==> src/rtl/seq_chain_counter.sv <==
// Multi-channel sequential counter engine: channels count 0..limit one after another,
// with start/busy/done handshake, loop mode, abort and a wrapping pass counter.
module seq_chain_counter #(
  parameter int WIDTH    = 8,
  parameter int CHANNELS = 4,
  parameter int CH_W     = (CHANNELS > 1) ? $clog2(CHANNELS) : 1
) (
  input  logic                      clk,
  input  logic                      rst,
  input  logic                      start,
  input  logic [WIDTH-1:0]          limit,
  input  logic                      loop,
  input  logic                      abort,
  output logic [CHANNELS*WIDTH-1:0] cnt,
  output logic [CH_W-1:0]           ch_idx,
  output logic                      busy,
  output logic                      done,
  output logic [WIDTH-1:0]          passes
);

  typedef enum logic {S_IDLE = 1'b0, S_RUN = 1'b1} state_e;

  state_e           state_q, state_d;
  logic [WIDTH-1:0] cnt_q [CHANNELS];
  logic [WIDTH-1:0] cnt_d [CHANNELS];
  logic [CH_W-1:0]  ch_idx_q, ch_idx_d;
  logic [WIDTH-1:0] passes_q, passes_d;
  logic [WIDTH-1:0] lim_q, lim_d;
  logic             loop_q, loop_d;
  logic             done_q, done_d;

  logic [WIDTH-1:0] act_cnt;
  logic             at_lim, last_ch, accept, run_step, final_edge;

  // Value of the channel currently selected by ch_idx_q
  always_comb begin
    act_cnt = '0;
    for (int k = 0; k < CHANNELS; k++) begin
      if (ch_idx_q == CH_W'(k)) act_cnt = cnt_q[k];
    end
  end

  assign at_lim     = (act_cnt == lim_q);
  assign last_ch    = (ch_idx_q == CH_W'(CHANNELS - 1));
  assign accept     = (state_q == S_IDLE) && start && !abort;
  assign run_step   = (state_q == S_RUN) && !abort;
  assign final_edge = run_step && at_lim && last_ch;

  always_ff @(posedge clk or negedge rst) begin
    if (!rst) state_q <= S_IDLE;
    else      state_q <= state_d;
  end

  always_comb begin
    state_d = state_q;
    unique case (state_q)
      S_IDLE: if (accept) state_d = S_RUN;
      S_RUN:  if (abort || (final_edge && !loop_q)) state_d = S_IDLE;
      default: state_d = S_IDLE;
    endcase
  end

  // Datapath: abort simply freezes everything since no step is taken
  always_comb begin
    for (int k = 0; k < CHANNELS; k++) cnt_d[k] = cnt_q[k];
    ch_idx_d = ch_idx_q;
    passes_d = passes_q;
    lim_d    = lim_q;
    loop_d   = loop_q;
    done_d   = 1'b0;
    if (accept) begin
      lim_d    = limit;
      loop_d   = loop;
      for (int k = 0; k < CHANNELS; k++) cnt_d[k] = '0;
      ch_idx_d = '0;
      passes_d = '0;
    end else if (run_step) begin
      if (!at_lim) begin
        for (int k = 0; k < CHANNELS; k++) begin
          if (ch_idx_q == CH_W'(k)) cnt_d[k] = cnt_q[k] + WIDTH'(1);
        end
      end else if (!last_ch) begin
        ch_idx_d = ch_idx_q + CH_W'(1);
      end else begin
        done_d   = 1'b1;
        passes_d = passes_q + WIDTH'(1);
        if (loop_q) begin
          for (int k = 0; k < CHANNELS; k++) cnt_d[k] = '0;
          ch_idx_d = '0;
        end
      end
    end
  end

  always_ff @(posedge clk or negedge rst) begin
    if (!rst) begin
      for (int k = 0; k < CHANNELS; k++) cnt_q[k] <= '0;
      ch_idx_q <= '0;
      passes_q <= '0;
      lim_q    <= '0;
      loop_q   <= 1'b0;
      done_q   <= 1'b0;
    end else begin
      for (int k = 0; k < CHANNELS; k++) cnt_q[k] <= cnt_d[k];
      ch_idx_q <= ch_idx_d;
      passes_q <= passes_d;
      lim_q    <= lim_d;
      loop_q   <= loop_d;
      done_q   <= done_d;
    end
  end

  always_comb begin
    cnt = '0;
    for (int k = 0; k < CHANNELS; k++) cnt[k*WIDTH +: WIDTH] = cnt_q[k];
    ch_idx = ch_idx_q;
    busy   = (state_q == S_RUN);
    done   = done_q;
    passes = passes_q;
  end

endmodule
==> config.mk <==
export PLATFORM = asap7
export DESIGN_NAME = seq_chain_counter
export DESIGN_NICKNAME = d
export VERILOG_FILES = /design/src/rtl/seq_chain_counter.sv
export SDC_FILE = /design/constraint.sdc
export NUM_CORES = 1
export LEC_CHECK = 0
export BUFFER_PORTS_ARGS = -buffer_cell BUFx4_ASAP7_75t_R
export CAP_MARGIN = 20
export CORE_ASPECT_RATIO = 0.75
export CORE_MARGIN = 3
export CORE_UTILIZATION = 50
export CORNER = TC
export DETAILED_ROUTE_END_ITERATION = 16
export MAX_ROUTING_LAYER = M5
export PLACE_DENSITY = 0.73
export SYNTH_ARGS = -nofsm -noshare
export SYNTH_HDL_FRONTEND = slang
export SYNTH_SLANG_ARGS = --single-unit
==> constraint.sdc <==
# times in ps, capacitances in fF
create_clock -name clk -period 1000 [get_ports clk]
set_input_delay 150 -clock clk [delete_from_list [all_inputs] [get_ports clk]]
set_output_delay 150 -clock clk [all_outputs]
set_load 3 [all_outputs]
==> run_summary.xml <==
<?xml version="1.0" encoding="UTF-8"?>
<metrics>
  <group name="sta">
    <metric name="hold_ws" unit="ps">73.3</metric>
    <metric name="report.final.slew_viol_count" unit="">0</metric>
    <metric name="worst_slew_pin_slew" unit="ps">129</metric>
    <metric name="layout_worst_path_cycle_share" unit="%">52.5</metric>
    <metric name="finalWorstSetupSlack" unit="ps">475</metric>
    <metric name="timing_limited_maximum_frequency" unit="MHz">1900</metric>
    <metric name="tns" unit="ps">0</metric>
    <metric name="finalClockSkew" unit="ps">3.96</metric>
    <metric name="finalSetupViolations" unit="">0</metric>
    <metric name="slew_headroom" unit="%">59.8</metric>
    <metric name="final-hold-violation-count" unit="">0</metric>
    <metric name="rsz0062_at_grt" unit="">no</metric>
    <metric name="period_minus_slack" unit="ps">525</metric>
  </group>
  <group name="floorplanning">
    <metric name="core_region_area" unit="µm²">97.2</metric>
    <metric name="die-area" unit="µm²">260</metric>
    <metric name="chipWidth" unit="µm">17.6</metric>
    <metric name="pin_count" unit="">57</metric>
    <metric name="dieHeight" unit="µm">14.7</metric>
    <metric name="floorplan.initialDensity" unit="%">52.3</metric>
    <metric name="placementRows" unit="">31</metric>
  </group>
  <group name="setup_path">
    <metric name="timing.rr.start" unit="">ch_idx[0]$_DFFE_PN0P_</metric>
    <metric name="critPathRequiredTime" unit="ps">1043</metric>
    <metric name="worst_setup_path_end_kind" unit="">flip-flop</metric>
    <metric name="regToRegSetupSlack" unit="ps">475</metric>
    <metric name="cp-start-kind" unit="">flip-flop</metric>
    <metric name="arrival" unit="ps">568</metric>
    <metric name="terminus_of_the_critical_flop_to_flop_path" unit="">cnt[0]$_DFFE_PN0P_</metric>
    <metric name="reg2regPathDepth" unit="">8</metric>
    <metric name="setup.worst_path.class" unit="">flip-flop to flip-flop</metric>
    <metric name="crit_path_max_fanout" unit="">17</metric>
  </group>
  <group name="route">
    <metric name="drt-wirelength-per-cell" unit="µm">2.22</metric>
    <metric name="drt_pass1_iterations" unit="">4</metric>
    <metric name="post-route-drc-count" unit="">0</metric>
    <metric name="vias" unit="">3813</metric>
    <metric name="route.detailed.vias_per_inst" unit="">7.22</metric>
    <metric name="wirelength" unit="µm">1170</metric>
    <metric name="detail-route-antenna-nets" unit="">0</metric>
    <metric name="detailedRoute.firstIterationViolations" unit="">173</metric>
  </group>
  <group name="synth">
    <metric name="synth_cells" unit="">368</metric>
    <metric name="synth-seq-area-share" unit="%">39.5</metric>
    <metric name="yosysWarningCount" unit="">1</metric>
    <metric name="syn_area_per_cell" unit="µm²">0.138</metric>
    <metric name="synth.distinct_cells" unit="">37</metric>
    <metric name="syn_area" unit="µm²">50.9</metric>
    <metric name="ys_ff_latch" unit="">53</metric>
  </group>
  <group name="power_and_ir_drop">
    <metric name="intPower" unit="W">0.000150</metric>
    <metric name="p_seq_share" unit="%">33.1</metric>
    <metric name="worst_ir_drop_vdd" unit="µV">1090</metric>
    <metric name="power.combinational.fraction" unit="%">54.4</metric>
    <metric name="power-per-cell-area" unit="mW/mm²">4430</metric>
    <metric name="power.share.switching" unit="%">43.0</metric>
    <metric name="leakage_component_of_the_power" unit="nW">47.4</metric>
    <metric name="total_switching_power" unit="W">0.000113</metric>
    <metric name="power_frac_clock" unit="%">12.5</metric>
  </group>
  <group name="clock_tree">
    <metric name="cts_hold_buf" unit="">0</metric>
    <metric name="post_cts.resized_instances" unit="">0</metric>
    <metric name="cts_buffers" unit="">5</metric>
    <metric name="cell_at_the_root_of_the_clock_tree" unit="">BUFx4_ASAP7_75t_R</metric>
    <metric name="clk_latency" unit="ps">59</metric>
    <metric name="cts.sinks" unit="">53</metric>
    <metric name="clk_pin_slew" unit="ps">27</metric>
    <metric name="max-clock-path-buffers" unit="">2</metric>
    <metric name="clock_tree_from_tritoncts" unit="">done</metric>
    <metric name="post_cts.repair.setup_buffers" unit="">0</metric>
    <metric name="number_of_h_tree_levels" unit="">2</metric>
  </group>
  <group name="finish">
    <metric name="post-route-util" unit="%">60.9</metric>
    <metric name="layout_cell_share_with_drive_strength_beyond_1" unit="%">34.3</metric>
    <metric name="finalInstanceArea" unit="µm²">59.2</metric>
    <metric name="area_grow_syn2layout" unit="%">16.3</metric>
    <metric name="antennaDiodeCount" unit="">0</metric>
    <metric name="num-nets-final" unit="">479</metric>
    <metric name="fillerInstances" unit="">564</metric>
  </group>
  <group name="global_routing">
    <metric name="total_overflow_reported_by_the_global_router" unit="">0</metric>
    <metric name="largest_net_degree_at_the_start_of_global_routing" unit="">54</metric>
    <metric name="grt_use_total" unit="%">7.17</metric>
    <metric name="grt_pass1_vias" unit="">3349</metric>
    <metric name="global_route_wire_length_before_repair" unit="µm">1810</metric>
  </group>
  <group name="min_path">
    <metric name="hold_path_startpoint" unit="">passes[7]$_DFFE_PN0P_</metric>
    <metric name="whs_endpoint" unit="">passes[7]$_DFFE_PN0P_</metric>
    <metric name="hold_path_class" unit="">flip-flop to flip-flop</metric>
    <metric name="timing.hold.worst_path_depth" unit="">2</metric>
  </group>
  <group name="run">
    <metric name="max_cap_viol_count" unit="">0</metric>
  </group>
  <group name="status">
    <metric name="status" unit="">completed</metric>
  </group>
  <group name="place">
    <metric name="hpwl" unit="µm">903</metric>
    <metric name="port_buffers" unit="">56</metric>
    <metric name="dpl-instance-area" unit="µm²">58.4</metric>
    <metric name="worst_slack_placed" unit="ps">489</metric>
    <metric name="gp_congestion" unit="">0.632</metric>
  </group>
</metrics>
-- per-layer routing --
layer  routed length (µm)  vias to the layer above  track usage (%)
M1                      -                     1411                -
M2                    463                     2126             13.2
M3                    526                      231             9.93
M4                    148                       45             2.44
M5                     36                        0             1.29
M6                      0                        0                -
M7                      0                        -                -
-- how the worst max path moves through the flow --
stage,cells after the start,slack (ps),start,to
after detailed placement,9,489,ch_idx[1]$_DFFE_PN0P_,cnt[12]$_DFFE_PN0P_
final,8,475,ch_idx[0]$_DFFE_PN0P_,cnt[0]$_DFFE_PN0P_
after global routing,8,464,ch_idx[0]$_DFFE_PN0P_,cnt[13]$_DFFE_PN0P_
after global placement,9,495,ch_idx[1]$_DFFE_PN0P_,cnt[13]$_DFFE_PN0P_
after CTS,8,487,ch_idx[0]$_DFFE_PN0P_,cnt[13]$_DFFE_PN0P_
after floorplan,11,604,ch_idx[0]$_DFFE_PN0P_,cnt[5]$_DFFE_PN0P_
-- cells in the mapped netlist --
master | instances | area [µm²]
INVx4_ASAP7_75t_R | 1 | 0.0875
NAND2x2_ASAP7_75t_R | 1 | 0.146
AND3x1_ASAP7_75t_R | 21 | 1.84
DFFASRHQNx1_ASAP7_75t_R | 53 | 20.1
OR4x1_ASAP7_75t_R | 5 | 0.510
NOR3x1_ASAP7_75t_R | 4 | 0.642
NAND2x1_ASAP7_75t_R | 22 | 1.92
TIEHIx1_ASAP7_75t_R | 1 | 0.0437
OA21x2_ASAP7_75t_R | 15 | 1.53
OA211x2_ASAP7_75t_R | 22 | 2.57
AO21x2_ASAP7_75t_R | 10 | 1.02
BUFx12f_ASAP7_75t_R | 4 | 1.05
AND4x1_ASAP7_75t_R | 7 | 0.714
AND2x4_ASAP7_75t_R | 1 | 0.146
AND3x2_ASAP7_75t_R | 1 | 0.102
OR5x1_ASAP7_75t_R | 1 | 0.117
OAI22x1_ASAP7_75t_R | 15 | 2.19
INVx1_ASAP7_75t_R | 52 | 2.27
BUFx6f_ASAP7_75t_R | 3 | 0.437
AND5x1_ASAP7_75t_R | 2 | 0.233
OR2x2_ASAP7_75t_R | 4 | 0.350
AO21x1_ASAP7_75t_R | 19 | 1.66
BUFx2_ASAP7_75t_R | 8 | 0.583
OR3x1_ASAP7_75t_R | 13 | 1.14
INVx2_ASAP7_75t_R | 1 | 0.0583
OA33x2_ASAP7_75t_R | 1 | 0.146
OAI21x1_ASAP7_75t_R | 9 | 1.05
BUFx3_ASAP7_75t_R | 3 | 0.262
AOI21x1_ASAP7_75t_R | 3 | 0.350
AO22x1_ASAP7_75t_R | 1 | 0.131
NOR2x1_ASAP7_75t_R | 15 | 1.31
XNOR2x1_ASAP7_75t_R | 2 | 0.350
XNOR2x2_ASAP7_75t_R | 6 | 0.962
AO211x2_ASAP7_75t_R | 4 | 0.933
AO221x1_ASAP7_75t_R | 9 | 1.31
AND2x2_ASAP7_75t_R | 28 | 2.45
NOR2x2_ASAP7_75t_R | 1 | 0.146
-- sequential cells by signal, indices dropped and copies added, names as in the netlist --
name,flops
passes,8
loop_q,1
cnt,32
busy,1
done,1
lim_q,8
ch_idx,2
-- power by group through the flow --
| stage | clock network (W) | registers (W) | logic (W) |
|---|---|---|---|
| 4_1_cts | 0.0000331 | 0.0000867 | 0.000143 |
| 3_5_place_dp | 0 | 0.0000882 | 0.000143 |
| 5_1_grt | 0.0000350 | 0.0000881 | 0.000150 |
| 3_3_place_gp | 0 | 0.0000881 | 0.000142 |
| 2_1_floorplan | 0 | 0.0000841 | 0.000121 |
| 6_report | 0.0000327 | 0.0000868 | 0.000143 |
-- area by class of cell --
class | count | area (µm²) | share of cell area, %
Sequential cell | 53 | 20.1 | 34.0
Tie cell | 53 | 2.32 | 3.92
Tap cell | 62 | 1.81 | 3.06
Timing Repair Buffer | 57 | 5.80 | 9.81
Clock buffer | 7 | 0.758 | 1.28
Inverter | 54 | 2.42 | 4.09
Multi-Input combinational cell | 242 | 26.0 | 43.9
-- metrics by stage --
stage,cells,total power (W)
finish,528,0.000262
global route,528,0.000273
CTS,528,0.000263
detailed placement,521,0.000231
global placement,521,0.000230
floorplan,420,0.000205
-- kinds of logic after synthesis --
logic type | Yosys count | synth area share (%)
xor+xnor | 8 | 2.58
flops | 53 | 39.5
other cells | 1 | 0.0860
compound gates | 108 | 25.3
simple gates | 126 | 23.1
buf+inv | 72 | 9.35
-- cells in the final DEF, fill, tap and decap left out --
| cell type | synthesis | final |
|---|---|---|
| NAND2x2_ASAP7_75t_R | 1 | 1 |
| BUFx2_ASAP7_75t_R | 8 | 1 |
| AND3x1_ASAP7_75t_R | 21 | 21 |
| OA33x2_ASAP7_75t_R | 1 | 1 |
| DFFASRHQNx1_ASAP7_75t_R | 53 | 53 |
| TIEHIx1_ASAP7_75t_R | 1 | 53 |
| XNOR2x2_ASAP7_75t_R | 6 | 6 |
| AO21x1_ASAP7_75t_R | 19 | 19 |
| NOR3x1_ASAP7_75t_R | 4 | 4 |
| AO221x1_ASAP7_75t_R | 9 | 9 |
| OR2x2_ASAP7_75t_R | 4 | 4 |
| AND3x2_ASAP7_75t_R | 1 | 1 |
| NOR2x1_ASAP7_75t_R | 15 | 15 |
| OA211x2_ASAP7_75t_R | 22 | 22 |
| OAI21x1_ASAP7_75t_R | 9 | 9 |
| AND4x1_ASAP7_75t_R | 7 | 7 |
| OR5x1_ASAP7_75t_R | 1 | 1 |
| OR3x1_ASAP7_75t_R | 13 | 13 |
| OA21x2_ASAP7_75t_R | 15 | 15 |
| AO22x1_ASAP7_75t_R | 1 | 1 |
| AOI21x1_ASAP7_75t_R | 3 | 3 |
| BUFx4_ASAP7_75t_R | 0 | 61 |
| AO21x2_ASAP7_75t_R | 10 | 10 |
| NOR2x2_ASAP7_75t_R | 1 | 1 |
| INVx4_ASAP7_75t_R | 1 | 1 |
| NAND2x1_ASAP7_75t_R | 22 | 22 |
| OR4x1_ASAP7_75t_R | 5 | 5 |
| INVx2_ASAP7_75t_R | 1 | 1 |
| AND2x4_ASAP7_75t_R | 1 | 1 |
| AND2x2_ASAP7_75t_R | 28 | 28 |
| AO211x2_ASAP7_75t_R | 4 | 4 |
| XNOR2x1_ASAP7_75t_R | 2 | 2 |
| AND5x1_ASAP7_75t_R | 2 | 2 |
| BUFx8_ASAP7_75t_R | 0 | 1 |
| INVx1_ASAP7_75t_R | 52 | 52 |
| OAI22x1_ASAP7_75t_R | 15 | 15 |
| BUFx3_ASAP7_75t_R | 3 | 1 |
-- worst max-delay path, stage by stage (launching register included) --
cell and delay (ps):
DFFASRHQNx1_ASAP7_75t_R 113, INVx4_ASAP7_75t_R 33, OA211x2_ASAP7_75t_R 53, OR3x1_ASAP7_75t_R 31, AO211x2_ASAP7_75t_R 24, OR4x1_ASAP7_75t_R 83
OA21x2_ASAP7_75t_R 76, NOR2x2_ASAP7_75t_R 40, AO221x1_ASAP7_75t_R 36
(Power assumes the default switching activity.)
